--- src/rtl/lsu_mem_master.sv ---
// Single-outstanding load/store unit driving a word-wide memory with one-cycle read latency.
// Optional LSU_MISALIGN_CHECK_EN: flag misaligned half/word accesses instead of silently aligning them.
module lsu_mem_master (
  input  logic        clk_i,
  input  logic        reset_i,
  input  logic        req_valid_i,
  output logic        req_ready_o,
  input  logic        req_we_i,
  input  logic [1:0]  req_size_i,
  input  logic        req_signed_i,
  input  logic [31:0] req_addr_i,
  input  logic [31:0] req_wdata_i,
  output logic        resp_valid_o,
  output logic [31:0] resp_rdata_o,
  output logic        resp_err_o,
  output logic [31:0] mem_rd_addr_o,
  input  logic [31:0] mem_rd_data_i,
  output logic [31:0] mem_wr_addr_o,
  output logic [31:0] mem_wr_data_o,
  output logic        mem_wr_enable_o
);

  typedef enum logic [2:0] {S_IDLE, S_RD, S_DATA, S_WR, S_RESP} state_t;

  state_t      r_state;
  logic        r_we;
  logic [1:0]  r_size;
  logic        r_signed;
  logic [31:0] r_addr;
  logic [1:0]  r_off;
  logic [31:0] r_wdata;
  logic        r_resp_valid;
  logic [31:0] r_resp_rdata;
  logic [31:0] r_mem_rd_addr;

  logic        w_is_word;
  logic        w_is_half;
  logic [1:0]  w_off;
  logic        w_misalign;
  logic [7:0]  w_byte;
  logic [15:0] w_half;
  logic [31:0] w_load;
  logic [31:0] w_merge;

  assign w_is_word = req_size_i[1];
  assign w_is_half = (req_size_i == 2'b01);

  // Lane offset is forced down to the access size's natural alignment.
  always_comb begin
    w_off = req_addr_i[1:0];
    if (w_is_word)
      w_off = 2'b00;
    else if (w_is_half)
      w_off = {req_addr_i[1], 1'b0};
  end

`ifdef LSU_MISALIGN_CHECK_EN
  logic r_resp_err;
  assign w_misalign = (w_is_half && req_addr_i[0]) ||
                      (w_is_word && (req_addr_i[1:0] != 2'b00));
  assign resp_err_o = r_resp_err;
`else
  assign w_misalign = 1'b0;
  assign resp_err_o = 1'b0;
`endif

  always_comb begin
    unique case (r_off)
      2'd0: w_byte = mem_rd_data_i[7:0];
      2'd1: w_byte = mem_rd_data_i[15:8];
      2'd2: w_byte = mem_rd_data_i[23:16];
      2'd3: w_byte = mem_rd_data_i[31:24];
    endcase
    w_half = r_off[1] ? mem_rd_data_i[31:16] : mem_rd_data_i[15:0];
    if (r_size[1])
      w_load = mem_rd_data_i;
    else if (r_size[0])
      w_load = {{16{r_signed & w_half[15]}}, w_half};
    else
      w_load = {{24{r_signed & w_byte[7]}}, w_byte};
  end

  // Read-modify-write: only the addressed lane takes store data.
  always_comb begin
    w_merge = mem_rd_data_i;
    if (r_size[1]) begin
      w_merge = r_wdata;
    end else if (r_size[0]) begin
      if (r_off[1])
        w_merge[31:16] = r_wdata[15:0];
      else
        w_merge[15:0] = r_wdata[15:0];
    end else begin
      unique case (r_off)
        2'd0: w_merge[7:0]   = r_wdata[7:0];
        2'd1: w_merge[15:8]  = r_wdata[7:0];
        2'd2: w_merge[23:16] = r_wdata[7:0];
        2'd3: w_merge[31:24] = r_wdata[7:0];
      endcase
    end
  end

  always_ff @(posedge clk_i or posedge reset_i) begin
    if (reset_i) begin
      r_state       <= S_IDLE;
      r_we          <= 1'b0;
      r_size        <= 2'b00;
      r_signed      <= 1'b0;
      r_addr        <= 32'h0;
      r_off         <= 2'b00;
      r_wdata       <= 32'h0;
      r_resp_valid  <= 1'b0;
      r_resp_rdata  <= 32'h0;
      r_mem_rd_addr <= 32'h0;
`ifdef LSU_MISALIGN_CHECK_EN
      r_resp_err    <= 1'b0;
`endif
    end else begin
      r_resp_valid <= 1'b0;
      unique case (r_state)
        S_IDLE: begin
          if (req_valid_i) begin
            r_we     <= req_we_i;
            r_size   <= req_size_i;
            r_signed <= req_signed_i;
            r_addr   <= {req_addr_i[31:2], 2'b00};
            r_off    <= w_off;
            r_wdata  <= req_wdata_i;
            if (w_misalign) begin
              r_state      <= S_RESP;
              r_resp_valid <= 1'b1;
              r_resp_rdata <= 32'h0;
`ifdef LSU_MISALIGN_CHECK_EN
              r_resp_err   <= 1'b1;
`endif
            end else if (req_we_i && w_is_word) begin
              r_state <= S_WR;
            end else begin
              r_state       <= S_RD;
              r_mem_rd_addr <= {req_addr_i[31:2], 2'b00};
            end
          end
        end
        S_RD: r_state <= S_DATA;
        S_DATA: begin
          r_state      <= S_RESP;
          r_resp_valid <= 1'b1;
          r_resp_rdata <= r_we ? 32'h0 : w_load;
`ifdef LSU_MISALIGN_CHECK_EN
          r_resp_err   <= 1'b0;
`endif
        end
        S_WR: begin
          r_state      <= S_RESP;
          r_resp_valid <= 1'b1;
          r_resp_rdata <= 32'h0;
`ifdef LSU_MISALIGN_CHECK_EN
          r_resp_err   <= 1'b0;
`endif
        end
        S_RESP: r_state <= S_IDLE;
        default: r_state <= S_IDLE;
      endcase
    end
  end

  assign req_ready_o     = (r_state == S_IDLE);
  assign resp_valid_o    = r_resp_valid;
  assign resp_rdata_o    = r_resp_rdata;
  assign mem_rd_addr_o   = r_mem_rd_addr;
  assign mem_wr_addr_o   = r_addr;
  assign mem_wr_data_o   = (r_state == S_WR) ? r_wdata : w_merge;
  assign mem_wr_enable_o = (r_state == S_WR) || ((r_state == S_DATA) && r_we);

endmodule

--- config.mk ---
export PLATFORM = asap7
export DESIGN_NAME = lsu_mem_master
export DESIGN_NICKNAME = d
export VERILOG_FILES = /design/src/rtl/lsu_mem_master.sv
export SDC_FILE = /design/constraint.sdc
export NUM_CORES = 1
export LEC_CHECK = 0
export BUFFER_PORTS_ARGS = -buffer_cell BUFx3_ASAP7_75t_R
export CAP_MARGIN = 20
export CORE_MARGIN = 1.2
export CORE_UTILIZATION = 59
export CORNER = TC
export CTS_CLUSTER_DIAMETER = 5
export DETAILED_ROUTE_END_ITERATION = 7
export GPL_TIMING_DRIVEN = 0
export PLACE_DENSITY = 0.95
export SYNTH_ARGS = -nofsm -noshare
export SYNTH_HDL_FRONTEND = slang
export SYNTH_SLANG_ARGS = --single-unit
--- constraint.sdc ---
# times in ps, capacitances in fF
create_clock -name clk_i -period 650 [get_ports clk_i]
set_input_delay 0 -clock clk_i [delete_from_list [all_inputs] [get_ports clk_i]]
set_output_delay 0 -clock clk_i [all_outputs]
set_load 10 [all_outputs]
--- asap7_excerpts/config.mk ---
# From asap7/config.mk (excerpt)
# The design's config.mk overrides what is set with ?=.
export DONT_USE_CELLS          = *x1p*_ASAP7* *xp*_ASAP7*
export DONT_USE_CELLS          += SDF* ICG*
export IO_PLACER_H             ?= M4
export IO_PLACER_V             ?= M5
export MIN_ROUTING_LAYER       ?= M2
export MIN_CLK_ROUTING_LAYER   ?= M4
export MAX_ROUTING_LAYER       ?= M7
--- asap7_excerpts/tech.lef ---
# From asap7/lef/asap7_tech_1x_201209.lef (excerpt)
LAYER M2
  TYPE ROUTING ;
  DIRECTION HORIZONTAL ;
  WIDTH 0.018 ;
  PITCH 0.045 0.036 ;
END M2
LAYER M3
  TYPE ROUTING ;
  DIRECTION VERTICAL ;
  PITCH 0.036 ;
  WIDTH 0.018 ;
END M3
LAYER M4
  TYPE ROUTING ;
  DIRECTION HORIZONTAL ;
  PITCH 0.048 ;
  WIDTH 0.024 ;
END M4
LAYER M5
  TYPE ROUTING ;
  DIRECTION VERTICAL ;
  PITCH 0.048 ;
  WIDTH 0.024 ;
END M5
LAYER M6
  TYPE ROUTING ;
  DIRECTION HORIZONTAL ;
  PITCH 0.064 ;
  WIDTH 0.032 ;
END M6
LAYER M7
  TYPE ROUTING ;
  DIRECTION VERTICAL ;
  PITCH 0.064 ;
  WIDTH 0.032 ;
  TYPE ROUTING ;
  DIRECTION VERTICAL ;
END M7
# From asap7/lef/asap7sc7p5t_28_R_1x_220121a.lef (excerpt)
SITE asap7sc7p5t
  CLASS CORE ;
  SIZE 0.054 BY 0.270 ;
END asap7sc7p5t
--- asap7_excerpts/setRC.tcl ---
# From asap7/setRC.tcl (excerpt)
# Resistance in kohm and capacitance in fF, per um of wire. Final timing uses extracted values instead.
set_layer_rc -layer M2 -resistance 4.62311E-02 -capacitance 1.84542E-01
set_layer_rc -layer M3 -resistance 3.63251E-02 -capacitance 1.53955E-01
set_layer_rc -layer M4 -resistance 2.03083E-02 -capacitance 1.89434E-01
set_layer_rc -layer M5 -resistance 1.93005E-02 -capacitance 1.71593E-01
set_layer_rc -layer M6 -resistance 1.18619E-02 -capacitance 1.76146E-01
set_layer_rc -layer M7 -resistance 1.25311E-02 -capacitance 1.47030E-01
set_wire_rc -signal -resistance 3.23151E-02 -capacitance 1.73323E-01
set_wire_rc -clock -resistance 5.13971E-02 -capacitance 1.44549E-01
--- asap7_excerpts/cells.lib ---
/* Parts of the Liberty data used for synthesis and timing (excerpt, values as in the source). It
   holds, for a selection of cell families, the type with the most instances after synthesis. Some
   cells of the worst setup path after synthesis are included. Some of that path's arcs have their
   delay table, with only the index points near the path's slews and loads. Where several tables fit
   an arc's edges, the slowest sets its delay; tables that set no delay on this path are left out.
   The other tables are samples, cut to their first index points. Units and nominal conditions, the
   same in each file, are given once. Everything else is left out. */
/* asap7/lib/NLDM/asap7sc7p5t_AO_RVT_TT_nldm_211120.lib.gz */
library (asap7sc7p5t_AO_RVT_TT_nldm_211120) {
  delay_model : table_lookup;
  capacitive_load_unit (1,ff);
  leakage_power_unit : "1pW";
  time_unit : "1ps";
  voltage_unit : "1V";
  nom_temperature : 25;
  nom_voltage : 0.7;
  operating_conditions (PVT_0P7V_25C) {
    process : 1;
    temperature : 25;
    voltage : 0.7;
  }
  cell (AO21x1_ASAP7_75t_R) {
    area : 0.08748;
    leakage_power () {
      value : 121.333;
    }
    pin (Y) {
      direction : output;
      function : "(A1 * A2) + (B)";
    }
    pin (A1) {
      direction : input;
      capacitance : 0.556025;
    }
    pin (A2) {
      direction : input;
      capacitance : 0.57002;
    }
    pin (B) {
      direction : input;
      capacitance : 0.570737;
    }
  }
}
/* asap7/lib/NLDM/asap7sc7p5t_INVBUF_RVT_TT_nldm_220122.lib.gz */
library (asap7sc7p5t_INVBUF_RVT_TT_nldm_211120) {
  lu_table_template (delay_template_7x7_x1) {
    variable_1 : input_net_transition;
    variable_2 : total_output_net_capacitance;
  }
  cell (BUFx2_ASAP7_75t_R) {
    area : 0.0729;
    leakage_power () {
      value : 136.426;
    }
    pin (Y) {
      direction : output;
      function : "A";
    }
    pin (A) {
      direction : input;
      capacitance : 0.534279;
    }
  }
  cell (BUFx3_ASAP7_75t_R) {
    area : 0.08748;
    pin (Y) {
      direction : output;
      function : "A";
      timing () {
        related_pin : "A";
        timing_sense : positive_unate;
        timing_type : combinational;
        cell_fall (delay_template_7x7_x1) {
          index_1 ("20, 40, 80");
          index_2 ("5.76, 11.52, 23.04");
          values ( \
            "27.9728, 34.4761, 47.1618", \
            "34.4179, 41.1153, 53.6814", \
            "43.3931, 50.3196, 63.009" \
          );
        }
      }
    }
    pin (A) {
      direction : input;
      capacitance : 0.62959;
    }
  }
  cell (INVx1_ASAP7_75t_R) {
    area : 0.04374;
    leakage_power () {
      value : 51.1588;
    }
    pin (Y) {
      direction : output;
      function : "!A";
    }
    pin (A) {
      direction : input;
      capacitance : 0.619928;
    }
  }
}
/* asap7/lib/NLDM/asap7sc7p5t_OA_RVT_TT_nldm_211120.lib.gz */
library (asap7sc7p5t_OA_RVT_TT_nldm_211120) {
  lu_table_template (delay_template_7x7_x1) {
    variable_1 : input_net_transition;
    variable_2 : total_output_net_capacitance;
  }
  cell (OA21x2_ASAP7_75t_R) {
    area : 0.10206;
    leakage_power () {
      value : 177.822;
    }
    pin (Y) {
      direction : output;
      function : "(A1 * B) + (A2 * B)";
      timing () {
        related_pin : "B";
        timing_sense : positive_unate;
        timing_type : combinational;
        when : "(A1 * !A2)";
        cell_rise (delay_template_7x7_x1) {
          index_1 ("10, 20, 40");
          index_2 ("1.44, 2.88");
          values ( \
            "22.9436, 26.6196", \
            "25.2324, 28.9025", \
            "29.2952, 33.0099" \
          );
        }
      }
    }
    pin (A1) {
      direction : input;
      capacitance : 0.554684;
    }
    pin (A2) {
      direction : input;
      capacitance : 0.584891;
    }
    pin (B) {
      direction : input;
      capacitance : 0.572654;
    }
  }
}
/* asap7/lib/NLDM/asap7sc7p5t_SEQ_RVT_TT_nldm_220123.lib */
library (asap7sc7p5t_SEQ_RVT_TT_nldm_220123) {
  lu_table_template (delay_template_7x7) {
    variable_1 : input_net_transition;
    variable_2 : total_output_net_capacitance;
  }
  power_lut_template (passive_power_template_7x1) {
    variable_1 : input_transition_time;
  }
  cell (DFFASRHQNx1_ASAP7_75t_R) {
    area : 0.37908;
    leakage_power () {
      value : 288.555;
    }
    pin (QN) {
      direction : output;
      function : "IQN";
      timing () {
        related_pin : "CLK";
        timing_sense : non_unate;
        timing_type : rising_edge;
        cell_rise (delay_template_7x7) {
          index_1 ("5, 10, 20");
          index_2 ("2.88, 5.76");
          values ( \
            "65.0016, 79.1087", \
            "66.7304, 80.8384", \
            "70.0939, 84.197" \
          );
        }
      }
    }
    pin (CLK) {
      direction : input;
      capacitance : 0.462899;
      internal_power () {
        when : "(!D * !RESETN * !SETN * !QN)";
        rise_power (passive_power_template_7x1) {
          index_1 ("5, 10, 20");
          values ( \
            "0.267014, 0.264108, 0.259228" \
          );
        }
      }
    }
    pin (D) {
      direction : input;
      capacitance : 0.561679;
    }
    pin (RESETN) {
      direction : input;
      capacitance : 0.73979;
    }
    pin (SETN) {
      direction : input;
      capacitance : 1.07945;
    }
    ff (IQN,IQNN) {
      clear : "!SETN";
      clocked_on : "CLK";
      next_state : "!D";
      preset : "!RESETN";
    }
  }
}
/* asap7/lib/NLDM/asap7sc7p5t_SIMPLE_RVT_TT_nldm_211120.lib.gz */
library (asap7sc7p5t_SIMPLE_RVT_TT_nldm_211120) {
  lu_table_template (delay_template_7x7_x1) {
    variable_1 : input_net_transition;
    variable_2 : total_output_net_capacitance;
  }
  cell (AND3x2_ASAP7_75t_R) {
    area : 0.10206;
    pin (Y) {
      direction : output;
      function : "(A * B * C)";
      timing () {
        related_pin : "A";
        timing_sense : positive_unate;
        timing_type : combinational;
        cell_rise (delay_template_7x7_x1) {
          index_1 ("40, 80, 160");
          index_2 ("2.88, 5.76");
          values ( \
            "40.9843, 48.0089", \
            "49.5315, 56.6829", \
            "61.4955, 68.6045" \
          );
        }
      }
    }
    pin (A) {
      direction : input;
      capacitance : 0.590458;
    }
    pin (B) {
      direction : input;
      capacitance : 0.550805;
    }
    pin (C) {
      direction : input;
      capacitance : 0.584114;
    }
  }
  cell (NAND2x1_ASAP7_75t_R) {
    area : 0.08748;
    pin (Y) {
      direction : output;
      function : "(!A) + (!B)";
      timing () {
        related_pin : "B";
        timing_sense : negative_unate;
        timing_type : combinational;
        cell_rise (delay_template_7x7_x1) {
          index_1 ("10, 20, 40");
          index_2 ("0.72, 1.44, 2.88");
          values ( \
            "10.162, 13.1686, 19.0423", \
            "13.3084, 16.7799, 22.6515", \
            "17.7759, 22.5123, 29.8862" \
          );
        }
      }
    }
    pin (A) {
      direction : input;
      capacitance : 0.990183;
    }
    pin (B) {
      direction : input;
      capacitance : 0.990331;
    }
  }
}
# After elaboration in Yosys (flattened, before gate mapping)
# Index checks and enable logic that the tools add are counted.
# classes
n_addsub	0
mul	0
n_div	0
magnitude_cmp	0
n_eq_ne	8
shifts	0
n_mux	21
bitwise_logic	3
reduce_logical	9
# ops
op	count
2-to-1 mux 32 bit	6
one-hot mux 32 bit (2 select lines)	1
2-to-1 mux 16 bit	3
2-to-1 mux 8 bit	4
one-hot mux 8 bit (4 select lines)	1
one-hot mux 3 bit (3 select lines)	1
equality test 3 x 2 -> 1 bit (second input constant)	2
equality test 2 x 1 -> 1 bit (second input constant)	2
equality test 2 bit (second input constant)	2
2-to-1 mux 2 bit	2
equality test 3 x 1 -> 1 bit (second input constant)	1
zero test 3 bit	1
2-to-1 mux 3 bit	1
AND reduction 3 bit	1
bitwise AND 1 bit	2
logical AND 1 bit	2
zero test 2 bit	1
2-to-1 mux 1 bit	2
!= test 2 bit (second input constant)	1
AND reduction 2 bit	1
nonzero test 2 bit	1
OR reduction 2 bit	1
logical OR 1 bit	1
NOT 1 bit	1
# word_totals
regBits	134
latchBits	0
mem_bits_rw	0
rom_bits	0
input_bits	103
output_inout_bits	132
wordCells	51
memories	0

# Logic depth before layout (Yosys ltp)
# logic_depth
ltp_word	7
mapped_depth	7
mapped_depth_nobuf	5

# Worst setup path after synthesis
# OpenSTA, ideal clock, no wires.
# synth_path
path_kind	register -> register
startpoint	register r_state[2]
endpoint	register r_wdata[11]
setup_ps	18.8
t_arrival_ps	237.4
required_ps	631.2
slack_ps	393.7
path_stages_with_launch	7
path_buffers	2
period_less_slack_ps	256.3
path_cell_list	DFFASRHQNx1 AND3x2 NAND2x1 BUFx2 BUFx3 NAND2x1 OA21x2
# synth_via
elab_chain_len	2
# synth_rtl
element	line_no	rtl
start, declared	25	state_t r_state;
start signal, assigned	105	r_state <= S_IDLE;
start signal, assigned	130	r_state <= S_RESP;
start signal, assigned	137	r_state <= S_WR;
zero test 3 bit	120	unique case (r_state)
AND reduction 2 bit (no source line)	n/a	
end signal, assigned	128	r_wdata <= req_wdata_i;
end, declared	31	logic [31:0] r_wdata;
# No other way between the ends.
# A chain may end at the register's enable or synchronous reset.

# Worst setup path after layout
# layout_path
startpoint	register r_off[0]
endpoint	output mem_wr_data_o[7]
# layout_via
elab_chain_len	5
# layout_rtl
element	line_no	rtl
start, declared	30	logic [1:0] r_off;
start signal, assigned	127	r_off <= w_off;
zero test 2 bit	94	unique case (r_off)
2-to-1 mux 8 bit	94	
2-to-1 mux 32 bit	88	end else if (r_size[0]) begin
2-to-1 mux 32 bit	86	if (r_size[1]) begin
2-to-1 mux 32 bit	172	assign mem_wr_data_o = (r_state == S_WR) ? r_wdata : w_merge;
end, declared	19	output logic [31:0] mem_wr_data_o,
# No other way between the ends.

# Cells and area after synthesis, for the excerpt's cell types
# synth_cell_usage
lib_cell	count	area_um2
DFFASRHQNx1	134	50.797
INVx1	128	5.599
AO21x1	122	10.673
OA21x2	114	11.635
BUFx2	72	5.249
NAND2x1	42	3.674
BUFx3	5	0.437
AND3x2	1	0.102
other types (25)	240	28.548
all cells	858	116.713

# Cell delays on the worst setup path before layout
# OpenSTA, ideal clock, no wires.
# synth_launch
path_kind	register -> register
launch_clk_at_ps	0.0
# synth_arcs
lib_cell	pins	edge_in_out	input_slew_ps	fanout	load_fF	cell_delay_ps
DFFASRHQNx1	CLK -> QN	rise -> rise	0.0	6	4.25	70.0
AND3x2	A -> Y	rise -> rise	50.7	5	3.13	43.9
NAND2x1	B -> Y	rise -> fall	22.7	4	2.79	18.2
BUFx2	A -> Y	fall -> fall	23.1	10	6.38	34.1
BUFx3	A -> Y	fall -> fall	25.8	10	9.90	34.6
NAND2x1	B -> Y	fall -> rise	26.7	1	0.57	14.0
OA21x2	B -> Y	rise -> rise	18.8	1	0.56	22.7
# synth_path_end
t_arrival_ps	237.4
required_ps	631.2
slack_ps	393.7

==> results.txt <==
The final setup violation count came out at 0. The areal power density over the cells is 13700 nW/um2. The detailed router finished its first iteration with around 950 violations. Dividing the detail-routed wire length by the instance count gives 3.58 um. From left edge to right edge, the die measures roughly 16 um.

Yosys attributes the largest share of cell area to DFFASRHQNx1 (44%), OA21x2 (10%), AO21x1 (9.1%), OA211x2 (4.9%), INVx1 (4.8%). The number of clock buffers inserted by TritonCTS came out at 17. Cells with a size suffix above 1 make up 58.5% of the layout. STA classifies the critical path endpoint as an output pin.

The post-route setup TNS came out at 0 ps. Detailed routing placed a total of 1540 um of wire on M4. The register bit total from synthesis is 134.

The number of pins exceeding their max-slew limit in the final report is 0. The most used flip-flop cell after synthesis is DFFASRHQNx1. The number of remaining DRC errors came out at 0. The total placed cells including tap cells came out at 1328. Prior to clock tree synthesis, the placed netlist has a worst setup slack of 366 ps. At the end of routability-driven placement, the weighted congestion stood at 0.615.

The number of hold buffers added after cts is 275. In this run the clock root is driven by a BUFx4. The clock slew seen by the registers of the worst setup and hold paths came out at about 17 ps. The maximum level of the CTS H-tree is 4. The highest fanout seen on the critical path is 10. The number of maximum-capacitance violations is 0.

Relative to the synthesized area, the layout overhead comes to 55.5%. The insertion delay of the later-clocked pin in the worst-skew pair is 88 ps. The mean instance size in the synthesized netlist is 0.136 um2. The average vias per placed instance came out at 8.96. The post-synthesis instance area came out at 117 um2. Summed over all nets, the half-perimeter wirelength after detailed placement is 2640 um. The routed length on M3 came out at ~2800 um. The net total in the final layout is 1752. The time the worst path needs with I/O delays and setup is 400 ps. The wire length of the first global-routing pass came out at 7150 um. The number of hold-slack violations in the final timing report came to 0. The number of vias in the routed layout came out at 15814. For this run the aggregate overflow at the end of global routing stands at 0. The count of yosys warnings during synthesis is 1.

The total number of clock tree sinks came out at 134. The area of all placed cells without fillers is ~180 um2. The maximum count of clock buffers along a single path is 2.

The die covers 271 um2. In the finished design, the share of the clock period the worst path needs comes to approximately 61%. TritonCTS built the clock tree. Setup repair after global routing left no endpoint under its margin. In the final routing, the length of wire on M2 measures 1220 um. The number of global-route vias before repair came out at roughly 12000. The fraction of synthesis flops using an asynchronous set or reset pin is 100%. In this run the worst hold path is classified as in -> reg.

The count of antenna diodes in the layout came out at 0. The core region is 193 um2. Between clock sinks in the finished design, the worst skew comes to about 6.6 ps.

The sequential cell area fraction in the yosys report is 43.5%. The number of non-filler instances in the completed layout is 1764. The flow ran to the end, and the final reports show no timing, DRC or antenna violations. The number of buffers added on ports came out at approximately 230. The final critical-path setup slack is 250 ps. The startpoint kind of the worst setup timing path is a flip-flop. Synthesis produced 858 cells. The worst setup path is of the reg -> out kind. The achievable frequency came out at 2.50 GHz. The standard-cell row count came out at 51. The instance area at placement came out at 147 um2. After clock tree synthesis, the setup repair step added 0 buffers.

The commonest cells after synthesis are DFFASRHQNx1 (134), INVx1 (128), AO21x1 (122). The number of detailed-routing iterations run before antenna repair came out at 5. STA puts the critical path data required time at 650 ps. Global routing consumed, over all layers together, 21.7% of the routing resources.

The arrival time reported for the critical path endpoint came out at between 300 and 400 ps. The total design power is 2.49 mW. Synthesis instantiated 33 different standard cells from the library. The remaining number of nets flagged by the antenna check after routing came out at 0.

For the pin with the worst max-slew slack, the measured transition is 203 ps. Across the VDD grid, the largest voltage drop is 4610 uV. The largest total area in the synthesized netlist belongs to DFFASRHQNx1. The routed wire length came out at 6310 um. The largest net degree at the start of global routing came out at 53.

The I/O pin count is roughly 240. For this design the static power due to leakage is 146 nW. The starting density of the core came out at between 60% and 70%.

The count of instances resized after the clock tree is built came out at 0. Yosys instantiated no cell more often than DFFASRHQNx1. The height of the chip is 16.5 um.

The remaining max-slew budget at the tightest pin came out at 36.6%. The share of the synthesized area in the top cell type came out at a little over two fifths.
## path summary, 6_finish.rpt
check / start / endpoint / slack (ps) / cells after the start
max in group asynchronous: reset_i / r_wdata[29]$_DFFE_PP0P_ / 545 / 7
setup reg to reg: r_state[2]$_DFFE_PP0P_ / mem_rd_addr_o[6]$_DFFE_PP0P_ / 302 / 7
min in group asynchronous: reset_i / mem_wr_addr_o[27]$_DFFE_PP0P_ / 8 / 7
setup / recovery: r_off[0]$_DFFE_PP0P_ / mem_wr_data_o[7] / 250 / 6
hold reg to reg: r_wdata[21]$_DFFE_PP0P_ / r_wdata[21]$_DFFE_PP0P_ / 93 / 3
hold / removal: req_wdata_i[19] / r_wdata[19]$_DFFE_PP0P_ / 2 / 6
## routing by layer
| metal | vias to the layer above | GRT usage [%] | part of all wire (%) |
|---|---|---|---|
| M7 | - | 0 | 0.41 |
| M6 | 16 | 0 | 0.90 |
| M5 | 100 | 9.80 | 10 |
| M4 | 883 | 11.6 | 24 |
| M3 | 3149 | 43.9 | 44 |
| M2 | 7207 | 42.0 | 19 |
| M1 | 4459 | - | - |
## area by class of cell
class / instances / area, um2
buffer: 80 / 6.24
clock buffer: 21 / 3.89
clock inverter: 11 / 1.53
fill: 363 / 11.1
inverter: 130 / 5.76
multi-input combinational: 512 / 53.9
sequential: 134 / 50.8
tap: 102 / 2.97
tie: 139 / 6.08
timing repair buffer: 635 / 50.4
## where the power goes
group          total, mW  internal, mW  leakage [nW]  switching (mW)
clock network      0.257         0.132          7.08           0.125
registers          0.478         0.393          23.7          0.0845
logic               1.75         0.668           115            1.09
total               2.49          1.19           146            1.30
## cell families (layout without fill, tap and decap cells)
group	Yosys count	in the layout	synth area share (%)
buffers and inverters	210	877	10.2
AO/OA/AOI/OAI	395	395	37.2
other	2	139	0.0750
flip-flops	134	134	43.5
AND/OR/NAND/NOR	117	117	8.96
## state kept, by name, summed over array words and instances, names as in the netlist
name / count
resp_rdata_o: 32
r_state: 3
r_size: 2
r_off: 2
mem_wr_addr_o: 30
resp_valid_o: 1
r_signed: 1
mem_rd_addr_o: 30
r_we: 1
r_wdata: 32
## worst max-delay path, cell delays in order, from the launching register on
cell	delay, ps
DFFASRHQNx1	76
BUFx2	50
OA21x2	33
BUFx2	33
NOR2x1	42
OA21x2	38
BUFx3	29
## per-stage QoR
| stage | utilization [%] | hold slack, ps |
|---|---|---|
| finish | 94.2 | 2.20 |
| global route | 94.2 | 1.44 |
| CTS | 89.4 | -61.2 |
| detailed placement | 76.1 | 22.7 |
| global placement | 75.7 | 25.8 |
| floorplan | - | 9.66 |
## layout by cell type (no fill, tap or decap), drive strengths merged, types with 9 or more instances in the layout
cell type,synthesis,layout
BUF,80,736
AO21,122,122
AO221,33,33
OA21,114,114
AO22,10,10
OAI21,27,27
OR4,9,9
OR3,23,23
NAND2,42,42
INV,130,139
TIEHI,1,134
OR2,11,11
DFFASRHQN,134,134
OA211,49,49
AND3,9,9
AND2,21,21
AO222,16,16
Note: power is estimated with default switching activity, not from simulation.
